--- config.mk ---
export PLATFORM = asap7
export DESIGN_NAME = register_unit_n_flat
export DESIGN_NICKNAME = d
export VERILOG_FILES = /design/src/rtl/core65_pkg.sv /design/src/rtl/register_unit_n_if.sv /design/src/rtl/register_shadow_stack.sv /design/src/rtl/register_unit_n.sv /design/src/flat_wrapper.sv
export SDC_FILE = /design/constraint.sdc
export NUM_CORES = 1
export LEC_CHECK = 0
export BUFFER_PORTS_ARGS = -buffer_cell BUFx2_ASAP7_75t_R
export CORE_MARGIN = 2
export CORE_UTILIZATION = 40
export CORNER = WC
export CTS_BUF_LIST = BUFx2_ASAP7_75t_R
export DETAILED_ROUTE_END_ITERATION = 8
export PLACE_DENSITY = 0.71
export SYNTH_ARGS = -nofsm -noshare
export SYNTH_HDL_FRONTEND = slang
export SYNTH_SLANG_ARGS = --single-unit
--- constraint.sdc ---
# times in ps, capacitances in fF
create_clock -name fclk -period 650 [get_ports fclk]
set_input_delay 0 -clock fclk [delete_from_list [all_inputs] [get_ports fclk]]
set_output_delay 0 -clock fclk [all_outputs]
set_load 0.5 [all_outputs]
--- src/rtl/core65_pkg.sv ---
// Shared definitions for the 65C02 core register datapath: the register
// operation encoding and default sizes used by the A/X/Y register instances.
package core65_pkg;

    localparam int REG_OP_W          = 4;
    localparam int DEFAULT_REG_WIDTH = 8;

    typedef enum logic [REG_OP_W-1:0] {
        NOP      = 4'd0,
        LOAD_DB  = 4'd1,
        LOAD_ALU = 4'd2,
        INC      = 4'd3,
        DEC      = 4'd4,
        ASL      = 4'd5,
        LSR      = 4'd6,
        ROL      = 4'd7,
        ROR      = 4'd8,
        CLR      = 4'd9
    } reg_op_t;

    // True for the shift/rotate group, the only operations that touch carry.
    function automatic logic op_writes_carry(input reg_op_t op);
        return (op == ASL) || (op == LSR) || (op == ROL) || (op == ROR);
    endfunction

endpackage

--- src/rtl/register_unit_n_if.sv ---
// Bus bundle between a general-purpose register and the surrounding core:
// operation/data inputs from the control and data paths, value and flags out.
interface register_unit_n_if
    import core65_pkg::*;
#(
    parameter int WIDTH        = DEFAULT_REG_WIDTH,
    parameter int SHADOW_DEPTH = 2,
    localparam int LVL_W       = $clog2(SHADOW_DEPTH + 1)
);
    reg_op_t            op;
    logic [WIDTH-1:0]   db_in;
    logic [WIDTH-1:0]   alu_in;
    logic               c_in;
    logic               save;
    logic               restore;

    logic [WIDTH-1:0]   data_out;
    logic               n_out;
    logic               z_out;
    logic               c_out;
    logic               c_we;
    logic [LVL_W-1:0]   shadow_level;
    logic               overflow_err;
    logic               underflow_err;

    // Control/data side that drives the register.
    modport master (
        output op, db_in, alu_in, c_in, save, restore,
        input  data_out, n_out, z_out, c_out, c_we,
               shadow_level, overflow_err, underflow_err
    );

    // The register itself.
    modport slave (
        input  op, db_in, alu_in, c_in, save, restore,
        output data_out, n_out, z_out, c_out, c_we,
               shadow_level, overflow_err, underflow_err
    );

endinterface

--- src/rtl/register_shadow_stack.sv ---
// LIFO shadow stack holding saved register values. Entry 0 is always the
// top of stack, so push/pop are plain shifts and no pointer indexing is needed.
// A simultaneous push and pop performs the pop only.
module register_shadow_stack #(
    parameter int WIDTH  = 8,
    parameter int DEPTH  = 2,
    localparam int LVL_W = $clog2(DEPTH + 1)
) (
    input  logic             fclk,
    input  logic             reset,
    input  logic             push,
    input  logic             pop,
    input  logic [WIDTH-1:0] push_data,
    output logic [WIDTH-1:0] top_data,
    output logic [LVL_W-1:0] level,
    output logic             full,
    output logic             empty
);

    localparam logic [LVL_W-1:0] FULL_LVL = LVL_W'(DEPTH);
    localparam logic [LVL_W-1:0] ONE_LVL  = LVL_W'(1);

    logic [WIDTH-1:0] stk_q [DEPTH];
    logic [LVL_W-1:0] level_q, level_d;
    logic             do_push, do_pop;

    assign full     = (level_q == FULL_LVL);
    assign empty    = (level_q == '0);
    assign do_pop   = pop && !empty;
    assign do_push  = push && !pop && !full;
    assign top_data = stk_q[0];
    assign level    = level_q;

    // Occupancy count follows the accepted push/pop.
    always_comb begin
        level_d = level_q;
        if (do_pop)
            level_d = level_q - ONE_LVL;
        else if (do_push)
            level_d = level_q + ONE_LVL;
    end

    // Level register; reset empties the stack.
    always_ff @(posedge fclk) begin
        if (reset)
            level_q <= '0;
        else
            level_q <= level_d;
    end

    // Entry storage shifts down on push and up on pop.
    // NOTE: storage has no reset; level_q alone decides which entries are
    // valid, so clearing the array would only cost reset fan-out.
    always_ff @(posedge fclk) begin
        if (do_push) begin
            stk_q[0] <= push_data;
            for (int i = 1; i < DEPTH; i++)
                stk_q[i] <= stk_q[i-1];
        end else if (do_pop) begin
            for (int i = 0; i < DEPTH - 1; i++)
                stk_q[i] <= stk_q[i+1];
        end
    end

endmodule

--- src/rtl/register_unit_n.sv ---
// General-purpose data register (A/X/Y) for the 65C02 core: encoded load,
// increment/decrement and shift/rotate operations, registered carry with a
// one-cycle write strobe, combinational N/Z, and a shadow stack for
// save/restore with sticky overflow/underflow flags.
module register_unit_n
    import core65_pkg::*;
#(
    parameter int WIDTH        = DEFAULT_REG_WIDTH,
    parameter int SHADOW_DEPTH = 2,
    localparam int LVL_W       = $clog2(SHADOW_DEPTH + 1)
) (
    input  logic              fclk,
    input  logic              reset,
    register_unit_n_if.slave  bus
);

    localparam logic [WIDTH-1:0] ONE = WIDTH'(1);

    logic [WIDTH-1:0] data_q, data_d;
    logic             c_q, c_d;
    logic             c_we_q, c_we_d;
    logic             ovf_q, ovf_d;
    logic             unf_q, unf_d;

    logic [WIDTH-1:0] stk_top;
    logic [LVL_W-1:0] stk_level;
    logic             stk_full, stk_empty;

    // The saved value is always the pre-operation register contents; restore
    // has priority, so a save issued together with it never reaches the stack.
    register_shadow_stack #(
        .WIDTH (WIDTH),
        .DEPTH (SHADOW_DEPTH)
    ) u_shadow (
        .fclk      (fclk),
        .reset     (reset),
        .push      (bus.save && !bus.restore),
        .pop       (bus.restore),
        .push_data (data_q),
        .top_data  (stk_top),
        .level     (stk_level),
        .full      (stk_full),
        .empty     (stk_empty)
    );

    // Next register value, carry and error flags from restore/save/op.
    // NOTE: every signal this block writes gets a default first, so no path
    // through the case/if tree can leave one unassigned and infer a latch.
    always_comb begin
        data_d = data_q;
        c_d    = c_q;
        c_we_d = 1'b0;
        ovf_d  = ovf_q;
        unf_d  = unf_q;

        if (bus.restore) begin
            // Restore overrides the opcode entirely.
            if (stk_empty)
                unf_d = 1'b1;
            else
                data_d = stk_top;
        end else begin
            if (bus.save && stk_full)
                ovf_d = 1'b1;

            c_we_d = op_writes_carry(bus.op);

            case (bus.op)
                LOAD_DB:  data_d = bus.db_in;
                LOAD_ALU: data_d = bus.alu_in;
                INC:      data_d = data_q + ONE;
                DEC:      data_d = data_q - ONE;
                ASL: begin
                    data_d = {data_q[WIDTH-2:0], 1'b0};
                    c_d    = data_q[WIDTH-1];
                end
                LSR: begin
                    data_d = {1'b0, data_q[WIDTH-1:1]};
                    c_d    = data_q[0];
                end
                ROL: begin
                    data_d = {data_q[WIDTH-2:0], bus.c_in};
                    c_d    = data_q[WIDTH-1];
                end
                ROR: begin
                    data_d = {bus.c_in, data_q[WIDTH-1:1]};
                    c_d    = data_q[0];
                end
                CLR:      data_d = '0;
                default:  data_d = data_q;   // NOP and unused codes hold
            endcase
        end
    end

    // Architectural state update; reset overrides all inputs.
    // NOTE: state registers use non-blocking assignments so every flop
    // samples the pre-edge values regardless of statement order.
    always_ff @(posedge fclk) begin
        if (reset) begin
            data_q <= '0;
            c_q    <= 1'b0;
            c_we_q <= 1'b0;
            ovf_q  <= 1'b0;
            unf_q  <= 1'b0;
        end else begin
            data_q <= data_d;
            c_q    <= c_d;
            c_we_q <= c_we_d;
            ovf_q  <= ovf_d;
            unf_q  <= unf_d;
        end
    end

    assign bus.data_out      = data_q;
    assign bus.n_out         = data_q[WIDTH-1];
    assign bus.z_out         = (data_q == '0);
    assign bus.c_out         = c_q;
    assign bus.c_we          = c_we_q;
    assign bus.shadow_level  = stk_level;
    assign bus.overflow_err  = ovf_q;
    assign bus.underflow_err = unf_q;

endmodule

--- src/flat_wrapper.sv ---
// flat-port wrapper written by rule: the top's interface ports become plain ports
module register_unit_n_flat import core65_pkg::*;
#(
    parameter int WIDTH        = DEFAULT_REG_WIDTH,
    parameter int SHADOW_DEPTH = 2,
    localparam int LVL_W       = $clog2(SHADOW_DEPTH + 1)
)
  (fclk, reset, bus_op, bus_db_in, bus_alu_in, bus_c_in, bus_save, bus_restore, bus_data_out, bus_n_out, bus_z_out, bus_c_out, bus_c_we, bus_shadow_level, bus_overflow_err, bus_underflow_err);
  register_unit_n_if #(.WIDTH(WIDTH), .SHADOW_DEPTH(SHADOW_DEPTH)) bus_i ();
  input  logic fclk;
  input  logic reset;
  input wire logic [$bits(bus_i.op)-1:0] bus_op;
  input wire logic [$bits(bus_i.db_in)-1:0] bus_db_in;
  input wire logic [$bits(bus_i.alu_in)-1:0] bus_alu_in;
  input wire logic [$bits(bus_i.c_in)-1:0] bus_c_in;
  input wire logic [$bits(bus_i.save)-1:0] bus_save;
  input wire logic [$bits(bus_i.restore)-1:0] bus_restore;
  output wire logic [$bits(bus_i.data_out)-1:0] bus_data_out;
  output wire logic [$bits(bus_i.n_out)-1:0] bus_n_out;
  output wire logic [$bits(bus_i.z_out)-1:0] bus_z_out;
  output wire logic [$bits(bus_i.c_out)-1:0] bus_c_out;
  output wire logic [$bits(bus_i.c_we)-1:0] bus_c_we;
  output wire logic [$bits(bus_i.shadow_level)-1:0] bus_shadow_level;
  output wire logic [$bits(bus_i.overflow_err)-1:0] bus_overflow_err;
  output wire logic [$bits(bus_i.underflow_err)-1:0] bus_underflow_err;
  assign bus_i.op = bus_op;
  assign bus_i.db_in = bus_db_in;
  assign bus_i.alu_in = bus_alu_in;
  assign bus_i.c_in = bus_c_in;
  assign bus_i.save = bus_save;
  assign bus_i.restore = bus_restore;
  assign bus_data_out = bus_i.data_out;
  assign bus_n_out = bus_i.n_out;
  assign bus_z_out = bus_i.z_out;
  assign bus_c_out = bus_i.c_out;
  assign bus_c_we = bus_i.c_we;
  assign bus_shadow_level = bus_i.shadow_level;
  assign bus_overflow_err = bus_i.overflow_err;
  assign bus_underflow_err = bus_i.underflow_err;
  register_unit_n #(.WIDTH(WIDTH), .SHADOW_DEPTH(SHADOW_DEPTH)) u_core (.fclk(fclk), .reset(reset), .bus(bus_i));
endmodule
==> run summary, run 1 <==
Clock Latency Late Sink: 74 ps
Comb power frac: 32.4%
Maximum number of pins on one net before global-route repair: 21
R2r startpoint: u_core.bus.data_out[1]
# IOs: 41
CTS root buf: BUFx2
Post-DP HPWL: 554 um
CTS sink count: 30
Tcrit/Tclk final: 80.0%
Clock network fraction of total power: 17.4%
Crit-path max FO: 9
Crit. End Element: flip-flop
Slew headroom: 49.9%
Placeable Area: 76.0 um^2
Reg power frac: 50.2%
Mapped Avg Cell Area: 0.126 um^2
Pwr Total: 0.119 mW
Antenna cell count: 0
Post-DRT Antenna Nets: 0
Count of state elements after synthesis: 30
Main area contributors after synthesis: DFFHQNx1 (28%), AO21x1 (6.9%), OA21x2 (6.4%)
Row cnt: 32
Seq/Total Area, Yosys: 27.6%
Fin util: 46.1%
Crit Path Class: reg2reg
Most area-hungry cell type in the Yosys netlist: DFFHQNx1
GR Util All Layers: 5.24%
Die area: 166 um^2
CTS buffer count: 5
Status: finished clean
Vias per cell: 7.25
Placed insts: 334
Setup_tns: 0 ps
WL/cell: 2.12 um
Slowest cell on crit path: DFFHQNx1
Synthesized area: 31.7 um^2
DRC Markers: 0
Max H-tree Level: 2
CP peak stage delay: 136 ps
Worst-path clk slew: 43 ps
Final Cell Area: 35.1 um^2
Post-Route WL: 734 um
Critical path depth in cells: 7
Worst-case clock buffer depth: 2
P_sw: 0.0389 mW
Number of global-route vias before repair: 2,269
Die Height: 12.9 um
Reg-to-reg critical path endpoint: u_core.bus.data_out[6]
CTS tree: built
Post-synth ARST share: 0%
Syn-to-layout area delta: 10.7%
Most common cell after layout, fill and taps aside: BUFx2
Critical path required time: 705 ps
DR pass1 iterations: 4
Most frequent cells in the layout: BUFx2 (53), INVx1 (30), DFFHQNx1 (30)
Mapped Cells: 252
Gpl congestion: 0.576
Global-route wire length before repair: 1140 um
Max_cap viols: 0
Worst hold path class: in2reg
Cell family with most CP delay: simple AND/OR/NAND/NOR gates
Area post-placement: 34.1 um^2
CP startpoint: u_core.bus.data_out[1]
GRT overflow: 0
Clock skew: 5.87 ps
FMAX: 1.92 GHz
Switching fraction of total power: 32.6%
Slew Viols, Final: 0
Share of cells above drive strength 1: 39.6%
Ys flop type: DFFHQNx1
Die width: 12.9 um
Initial core utilization: 41.7%
Top-area cell type share of the netlist area: 27.6%
Final cell count without fillers: 347
VDD IR max: 1.03 mV
Tmin final: 520 ps
FF-to-FF path depth: 7
PostCTS Resize Cnt: 0
Final hold violation count: 0
Tightest Pin Transition: 160 ps
Setup-failing EPs final: 0
Leakage: 400 nW
Port buffer count: 40
Synth cell types: 42
Initial drt markers: 92
Crit path to: u_core.bus.data_out[6]
Vias: 2,517
Int Power: 0.0800 mW
NumNets Final: 310
WP buf/inv: 1
Worst-path cell chain: FAx1 > INVx1 > OR4x1 > NAND2x1 > AND4x1 > OA31x2 > OA211x2
Yosys warns: 1
Critical path arrival: 575 ps
Crit start category: flip-flop
R2r setup slk: 130 ps
Syn Nets: 278
Unrepaired setup endpoints after global routing: no
PwrDens: 3400 nW/um^2
-- cell usage after synthesis, types with 2 or more instances --
cell type / n
OAI22x1: 9
DFFHQNx1: 30
OAI21x1: 2
AO32x1: 3
INVx1: 30
XNOR2x2: 6
NOR2x2: 2
OR4x1: 2
BUFx3: 4
OR3x1: 12
OA31x2: 3
AO21x1: 25
AND4x1: 6
BUFx6f: 5
AO221x1: 8
OA21x2: 20
AND5x1: 2
AOI211x1: 5
AND3x1: 6
AOI21x1: 4
AOI22x1: 2
NAND2x2: 2
OA211x2: 7
BUFx4f: 2
NOR2x1: 3
AND2x2: 6
AO22x1: 3
NAND2x1: 15
AND4x2: 4
BUFx2: 11
XNOR2x1: 2
-- worst register-to-register path: cells and delay by family (launching register included) --
family | cells | stage delay [ps]
AO/OA/AOI/OAI | 2 | 77
adder cells (fa/ha/maj) | 1 | 98
buffers and inverters | 1 | 46
flip-flops | 1 | 136
AND/OR/NAND/NOR | 3 | 144
-- worst min-delay path by stage --
stage / start / end / slack, ps / cells past startpoint
2_1_floorplan: bus_save / u_core.u_shadow.level[0] / 18 / 2
3_3_place_gp: bus_save / u_core.u_shadow.level[0] / 47 / 3
3_5_place_dp: bus_save / u_core.u_shadow.level[0] / 47 / 3
4_1_cts: bus_db_in[0] / u_core.bus.data_out[0] / 1 / 4
5_1_grt: bus_restore / u_core.bus.c_out / 8 / 3
6_report: bus_restore / u_core.bus.c_out / 11 / 3
-- state kept, by name, indices dropped and copies added, names as in the netlist --
signal,count
u_core.bus.data_out,8
u_core.bus.underflow_err,1
u_core.bus.overflow_err,1
u_core.bus.c_we,1
u_core.u_shadow.level,2
u_core.u_shadow.stk_q,16
u_core.bus.c_out,1
-- power groups by stage --
| stage | logic (mW) | registers, mW | clock network, mW |
|---|---|---|---|
| after floorplan | 0.0348 | 0.0593 | 0 |
| after global placement | 0.0378 | 0.0616 | 0 |
| after detailed placement | 0.0379 | 0.0616 | 0 |
| after CTS | 0.0385 | 0.0599 | 0.0209 |
| after global routing | 0.0406 | 0.0603 | 0.0224 |
| final | 0.0387 | 0.0599 | 0.0207 |
-- cells by family after synthesis --
| kind of cell | after synthesis | share of synthesized area [%] |
|---|---|---|
| AOI/OAI and AO/OA | 93 | 35.3 |
| xor gates and xnor gates | 8 | 4.14 |
| adders and majority gates | 1 | 0.644 |
| buffers and inverters | 56 | 12.7 |
| DFF | 30 | 27.6 |
| and+or+nand+nor | 64 | 19.7 |
-- stage by stage --
| stage | hold WS, ps | setup slack [ps] |
|---|---|---|
| floorplan | 17.8 | 164 |
| finish | 11.3 | 130 |
| detailed placement | 46.8 | 71.9 |
| CTS | 1.05 | 141 |
| global route | 8.43 | 116 |
| global placement | 47.1 | 84.3 |
-- timing repair --
action                     4_1_cts  5_1_grt
hold endpoints to repair         6        2
hold buffers                     5        2
setup endpoints to repair        0        0
setup buffers                    0        0
-- metal layers --
| metal | share of wire (%) | wire, um | up-vias | track usage (%) |
|---|---|---|---|---|
| M5 | 5.2 | 38 | 0 | 1.47 |
| M3 | 46 | 336 | 161 | 9.93 |
| M4 | 10 | 77 | 34 | 1.77 |
| M2 | 38 | 282 | 1364 | 12.3 |
| M6 | 0 | 0 | 0 | 0 |
| M1 | - | - | 958 | - |
| M7 | 0 | 0 | - | 0 |
-- layout make-up --
class | instances | area [um^2]
fillers | 394 | 41.0
multi-input cells | 166 | 18.9
flip-flops and latches | 30 | 8.75
repair buffers | 49 | 3.59
well taps | 64 | 1.87
inverters | 32 | 1.53
clock buffers | 5 | 0.365
clock inverters | 1 | 0.0583
(Power assumes the default switching activity.)
==> inputs of run 2 (changes only) <==
--- a/config.mk
+++ b/config.mk
@@ -11,7 +11,7 @@
 export CORNER = WC
 export CTS_BUF_LIST = BUFx2_ASAP7_75t_R
 export DETAILED_ROUTE_END_ITERATION = 8
-export PLACE_DENSITY = 0.71
+export PLACE_DENSITY = 0.73
 export SYNTH_ARGS = -nofsm -noshare
 export SYNTH_HDL_FRONTEND = slang
 export SYNTH_SLANG_ARGS = --single-unit
==> constraint.sdc (replaced) <==
# times in ps, capacitances in fF
create_clock -name fclk -period 430 [get_ports fclk]
set_input_delay 0 -clock fclk [delete_from_list [all_inputs] [get_ports fclk]]
set_output_delay 0 -clock fclk [all_outputs]
set_load 0.5 [all_outputs]
==> run 2 against run 1 <==
Net effect: the flow now finishes with violations (setup timing); cell count increased by 6.1%; sequential power increased by 49%; clock skew increased by 2.4 ps; total power increased by 56%; core utilization increased by 2.1 points; setup slack got worse by 130 ps; critical path depth unchanged; critical path type unchanged; critical endpoint is now u_core.bus.data_out[2].
==> run summary, run 2 (synthesis results as in run 1) <==
DRC Markers: 0 (unchanged)
Setup-failing EPs final: 1 (was 0)
Die Height: 12.9 um (unchanged)
Antenna cell count: 0 (unchanged)
Reg-to-reg critical path endpoint: u_core.bus.data_out[2] (was u_core.bus.data_out[6])
Hold_ws: 3.67 ps (was 11.3 ps)
WL/cell: 2.05 um (was 2.12 um)
Syn-to-layout area delta: 15.6% (was 10.7%)
Tightest Pin Transition: 146 ps (was 160 ps)
Most Crowded Layer GR: M2 (unchanged)
Tmin final: 431 ps (was 520 ps)
Worst-case clock buffer depth: 2 (unchanged)
Maximum number of pins on one net before global-route repair: 21 (unchanged)
Most frequent cells in the layout: BUFx2 (70), INVx1 (30), DFFHQNx1 (30) (was BUFx2 (53), INVx1 (30), DFFHQNx1 (30))
Initial core utilization: 41.7% (unchanged)
CTS root buf: BUFx2 (unchanged)
Port buffer count: 40 (unchanged)
NumNets Final: 329 (was 310)
Crit-path max FO: 3 (was 9)
Reg with most FFs: u_core.u_shadow.stk_q (unchanged)
Post-DP HPWL: 578 um (was 554 um)
Max_cap viols: 0 (unchanged)
Hold EP: u_core.u_shadow.level[0] (was u_core.bus.c_out)
Number of fillers in the final layout: 397 (was 394)
Post-Route WL: 754 um (was 734 um)
Number of flip-flops under the largest register name: 16 (unchanged)
Clock skew: 8.26 ps (was 5.87 ps)
Status: complete, but fails checks (was finished clean)
Vias: 2,619 (was 2,517)
Crit. End Element: flip-flop (unchanged)
Tcrit/Tclk final: 100% (was 80.0%)
Die area: 166 um^2 (unchanged)
Final hold violation count: 0 (unchanged)
R2r startpoint: u_core.bus.data_out[1] (unchanged)
GRT overflow: 0 (unchanged)
Clock Latency Late Sink: 76 ps (was 74 ps)
Row cnt: 32 (unchanged)
Critical path arrival: 511 ps (was 575 ps)
Gpl congestion: 0.605 (was 0.576)
PwrDens: 5080 nW/um^2 (was 3400 nW/um^2)
Hold path cells: 5 (was 3)
Slew headroom: 54.5% (was 49.9%)
# IOs: 41 (unchanged)
Unrepaired setup endpoints after global routing: yes (was no)
Worst-path clk slew: 48 ps (was 43 ps)
Setup_tns: -0.633 ps (was 0 ps)
Post-route setup slack: -0.633 ps (was 130 ps)
Crit start category: flip-flop (unchanged)
Critical path required time: 510 ps (was 705 ps)
CTS sink count: 30 (unchanged)
Leakage: 429 nW (was 400 nW)
Share of cells above drive strength 1: 43.8% (was 39.6%)
GR Util All Layers: 5.37% (was 5.24%)
Worst hold path class: in2reg (unchanged)
R2r setup slk: -0.6 ps (was 130 ps)
DR pass1 iterations: 4 (unchanged)
FMAX: 2.32 GHz (was 1.92 GHz)
Post-DRT Antenna Nets: 0 (unchanged)
Placeable Area: 76.0 um^2 (unchanged)
Vias per cell: 7.12 (was 7.25)
Max H-tree Level: 2 (unchanged)
Place WS: -34.1 ps (was 71.9 ps)
Slew Viols, Final: 0 (unchanged)
Die width: 12.9 um (unchanged)
Most common cell after layout, fill and taps aside: BUFx2 (unchanged)
CTS tree: built (unchanged)
FF-to-FF path depth: 7 (unchanged)
GR Util M3: 10.4% (was 9.93%)
M4 usage: 1.82% (was 1.77%)
Number of global-route vias before repair: 2,386 (was 2,269)
Hold path startpoint: bus_save (was bus_restore)
Global-route wire length before repair: 1170 um (was 1140 um)
Initial drt markers: 79 (was 92)
Violated checks: setup timing
Fin util: 48.2% (was 46.1%)
Post-CTS Setup Bufs: 0 (unchanged)
VDD IR max: 1.43 mV (was 1.03 mV)
CTS buffer count: 5 (unchanged)
M2 Resource Use GR: 12.4% (was 12.3%)
Crit Path Class: reg2reg (unchanged)
[run 2: cell count changes in the layout (fill, tap and decap cells not counted), sizes merged]
cell	delta
INV	+1
BUF	+20
[run 2: where the power goes]
part	internal [mW]	leakage, nW	switching [mW]
clock	0.0120	7.07	0.0227
sequential	0.0806	86.1	0.00861
combinational	0.0323	336	0.0296
[run 2: worst max path at each step]
| stage | endpoint | start | cells past startpoint |
|---|---|---|---|
| after CTS | u_core.bus.data_out[2] | u_core.bus.data_out[0] | 7 |
| after global placement | u_core.bus.data_out[2] | bus_op[1] | 11 |
| after floorplan | u_core.bus.data_out[6] | bus_op[1] | 13 |
| after detailed placement | u_core.bus.data_out[2] | bus_op[1] | 11 |
| after global routing | u_core.bus.data_out[2] | u_core.bus.data_out[1] | 7 |
| final | u_core.bus.data_out[2] | u_core.bus.data_out[1] | 7 |
[run 2: through the flow]
step                      std cells  area (um^2)  total power [mW]
final                           368         36.6             0.186
after global routing            368         36.6             0.192
after CTS                       368         36.6             0.186
after detailed placement        354         35.6             0.153
after global placement          354         35.6             0.152
after floorplan                 252         31.7             0.142
[run 2: worst max-delay path, cell delays in order (launching register included)]
cell	delay (ps)
DFFHQNx1	101
FAx1	50
BUFx2	48
XNOR2x2	57
XNOR2x1	30
AO221x1	45
OA211x2	52
OA211x2	49
[run 2: per-layer routing]
layer,wire (um),vias to the layer above
M1,-,998
M2,260,1382
M3,352,206
M4,102,33
M5,39,0
M6,0,0
M7,0,-
[run 2: timing repair]
item                                   in CTS  in global routing
setup endpoints to repair                   2                  3
endpoints found under the hold margin       6                  0
hold buffers                                6                  0
resized for setup                           0                  2
pin swaps                                   1                  0
[run 2: final cells by class]
type	count	area, um^2	area share [%]
clock buffer	6	0.437	1.19
clock inverter	2	0.117	0.318
inverter	32	1.55	4.22
multi-input combinational	166	18.9	51.6
sequential	30	8.75	23.9
tap	64	1.87	5.09
timing repair buffer	68	5.02	13.7
==> inputs of run 3 (changes only) <==
--- a/config.mk
+++ b/config.mk
@@ -5,7 +5,7 @@
 export SDC_FILE = /design/constraint.sdc
 export NUM_CORES = 1
 export LEC_CHECK = 0
-export BUFFER_PORTS_ARGS = -buffer_cell BUFx2_ASAP7_75t_R
+export BUFFER_PORTS_ARGS = -buffer_cell BUFx4_ASAP7_75t_R
 export CORE_MARGIN = 2
 export CORE_UTILIZATION = 40
 export CORNER = WC
==> run 3 against run 2 <==
Net effect: the run now ends clean; first-iteration DRC count rose by 39%; clock power down 2%; worst hold slack improved by 8.3 ps; sequential share of layout area is 0.86 points lower; cell count is 0.27% higher; wire length grew 0.53%; core utilization grew 1.8 points; combinational power increased by 7.5%; critical path depth stayed put; critical endpoint is now u_core.bus.data_out[5]; largest power group unchanged; highest routed layer unchanged.
==> run summary, run 3 (synthesis results as in run 1) <==
Status: finished clean (was complete, but fails checks)
Post-route setup slack: 2.50 ps (was -0.633 ps)
GRT overflow: 0 (unchanged)
Int Power: 0.129 mW (was 0.125 mW)
Setup_tns: 0 ps (was -0.633 ps)
Initial core utilization: 41.7% (unchanged)
Initial drt markers: 110 (was 79)
Vias: 2,638 (was 2,619)
M3 routed WL: 357 um (was 352 um)
Highest routed layer: M5 (unchanged)
Critical path arrival: 482 ps (was 511 ps)
Most frequent cells in the layout: BUFx4 (40), INVx1 (30), BUFx2 (30), DFFHQNx1 (30), AO21x1 (25) (was BUFx2 (70), INVx1 (30), DFFHQNx1 (30))
Reg-to-reg critical path endpoint: u_core.bus.data_out[5] (was u_core.bus.data_out[2])
Setup-failing EPs final: 0 (was 1)
Comb power frac: 35.2% (was 33.4%)
Antenna cell count: 0 (unchanged)
Vias per cell: 7.15 (was 7.12)
Worst-path cell chain: BUFx3 > OR2x2 > OR3x1 > NAND2x2 > AND4x1 > OA31x2 > OA211x2 (was FAx1 > BUFx2 > XNOR2x2 > XNOR2x1 > AO221x1 > OA211x2 > OA211x2)
Crit. End Element: flip-flop (unchanged)
FF-to-FF path depth: 7 (unchanged)
Worst-case clock buffer depth: 2 (unchanged)
Tcrit/Tclk final: 99.4% (was 100%)
Clock skew: 7.40 ps (was 8.26 ps)
Tightest Pin Transition: 152 ps (was 146 ps)
Hold path cells: 4 (was 5)
CTS root buf: BUFx2 (unchanged)
Final Cell Area: 38.0 um^2 (was 36.6 um^2)
Worst hold path class: in2reg (unchanged)
Clock network fraction of total power: 17.9% (was 18.6%)
Row cnt: 32 (unchanged)
PwrDens: 5000 nW/um^2 (was 5080 nW/um^2)
Maximum number of pins on one net before global-route repair: 22 (was 21)
Hold EP: u_core.bus.data_out[0] (was u_core.u_shadow.level[0])
WP buf/inv: 1 (unchanged)
Crit Path Class: reg2reg (unchanged)
Number of global-route vias before repair: 2,412 (was 2,386)
Die width: 12.9 um (unchanged)
Unrepaired setup endpoints after global routing: yes (unchanged)
R2r setup slk: 3 ps (was -0.6 ps)
Leakage: 473 nW (was 429 nW)
M2 wire length: 270 um (was 260 um)
VDD IR max: 1.75 mV (was 1.43 mV)
WL/cell: 2.05 um (about the same)
GR Util All Layers: 5.51% (was 5.37%)
CP peak stage delay: 103 ps (was 101 ps)
CTS buffer count: 5 (unchanged)
Syn-to-layout area delta: 20.0% (was 15.6%)
Crit start category: flip-flop (unchanged)
Post-DP HPWL: 579 um (was 578 um)
Port buffer count: 40 (unchanged)
Crit-path max FO: 10 (was 3)
DR pass1 iterations: 4 (unchanged)
Cell family with most CP delay: simple AND/OR/NAND/NOR gates (was compound AO/OA/AOI/OAI gates)
Hold path startpoint: bus_db_in[0] (was bus_save)
Global-route wire length before repair: 1210 um (was 1170 um)
R2r startpoint: u_core.bus.data_out[0] (was u_core.bus.data_out[1])
Most common cell after layout, fill and taps aside: BUFx4 (was BUFx2)
Critical path required time: 485 ps (was 510 ps)
Post-Route WL: 758 um (was 754 um)
NumNets Final: 330 (was 329)
Die area: 166 um^2 (unchanged)
Reg power frac: 46.8% (was 48.0%)
Max_cap viols: 0 (unchanged)
Area post-placement: 36.9 um^2 (was 35.6 um^2)
# IOs: 41 (unchanged)
Clock Latency Late Sink: 75 ps (was 76 ps)
Max H-tree Level: 2 (unchanged)
Worst-path clk slew: 47 ps (was 48 ps)
Slowest cell on crit path: DFFHQNx1 (unchanged)
Gpl congestion: 0.598 (was 0.605)
Placeable Area: 76.0 um^2 (unchanged)
Wire length on M4: 100 um (was 102 um)
Die Height: 12.9 um (unchanged)
CTS tree: built (unchanged)
Slew Viols, Final: 0 (unchanged)
DRC Markers: 0 (unchanged)
Fin util: 50.0% (was 48.2%)
Reg with most FFs: u_core.u_shadow.stk_q (unchanged)
Place WS: -40.7 ps (was -34.1 ps)
Slew headroom: 52.6% (was 54.5%)
Number of flip-flops under the largest register name: 16 (unchanged)
CTS sink count: 30 (unchanged)
Final hold violation count: 0 (unchanged)
Post-DRT Antenna Nets: 0 (unchanged)
P_sw: 0.0606 mW (was 0.0609 mW)
FMAX: 2.34 GHz (was 2.32 GHz)
Tmin final: 427 ps (was 431 ps)
Switching fraction of total power: 31.8% (was 32.7%)
Share of cells above drive strength 1: 43.9% (was 43.8%)
==> run 3: timing repair <==
| item | CTS | global route |
|---|---|---|
| resized for setup | 0 | 2 |
| endpoints found under the hold margin | 7 | 0 |
| setup buffers | 0 | 1 |
| hold buffers | 6 | 0 |
| cloned | 0 | 0 |
| endpoints found under the setup margin | 2 | 3 |
| pin swaps | 1 | 0 |
==> run 3: layer usage <==
layer  track usage (%)  vias up
M3                10.6      204
M2                13.1     1400
M6                   0        0
M5                1.08        0
M1                   -      999
M7                   0        -
M4                1.91       35
==> run 3: worst min-delay path: stages <==
cell and delay [ps]:
BUFx4 34, AOI211x1 25, AO221x1 40, AOI21x1 14
==> run 3: cell type report <==
cell class              instances  area, um^2
inverters                      32        1.55
repair buffers                 69        6.39
clock buffers                   6       0.437
well taps                      64        1.87
multi-input cells             166        18.9
clock inverters                 2       0.117
flip-flops and latches         30        8.75
fillers                       403        38.0
==> run 3: power by group through the flow <==
stage / Clock (mW) / Combinational [mW] / Sequential, mW
2_1_floorplan: 0 / 0.0524 / 0.0896
6_report: 0.0341 / 0.0670 / 0.0890
3_3_place_gp: 0 / 0.0652 / 0.0916
5_1_grt: 0.0367 / 0.0705 / 0.0896
4_1_cts: 0.0344 / 0.0668 / 0.0890
3_5_place_dp: 0 / 0.0657 / 0.0917
==> run 3: how the worst max path moves through the flow <==
stage	startpoint	end	slack [ps]	cells after the start
6_report	u_core.bus.data_out[0]	u_core.bus.data_out[5]	3	7
5_1_grt	u_core.bus.data_out[0]	u_core.bus.data_out[6]	-8	7
4_1_cts	u_core.bus.data_out[0]	u_core.bus.data_out[2]	1	7
3_5_place_dp	bus_op[1]	u_core.bus.data_out[2]	-41	11
3_3_place_gp	bus_op[1]	u_core.bus.data_out[2]	-36	11
2_1_floorplan	bus_op[1]	u_core.bus.data_out[6]	-56	13
==> run 3: metrics by stage <==
step / std cells / hold slack (ps) / total power [mW]
after floorplan: 252 / 17.8 / 0.142
after global placement: 354 / 41.3 / 0.157
after detailed placement: 354 / 42.1 / 0.157
after CTS: 368 / 11.2 / 0.190
after global routing: 369 / 10.9 / 0.197
final: 369 / 12.0 / 0.190
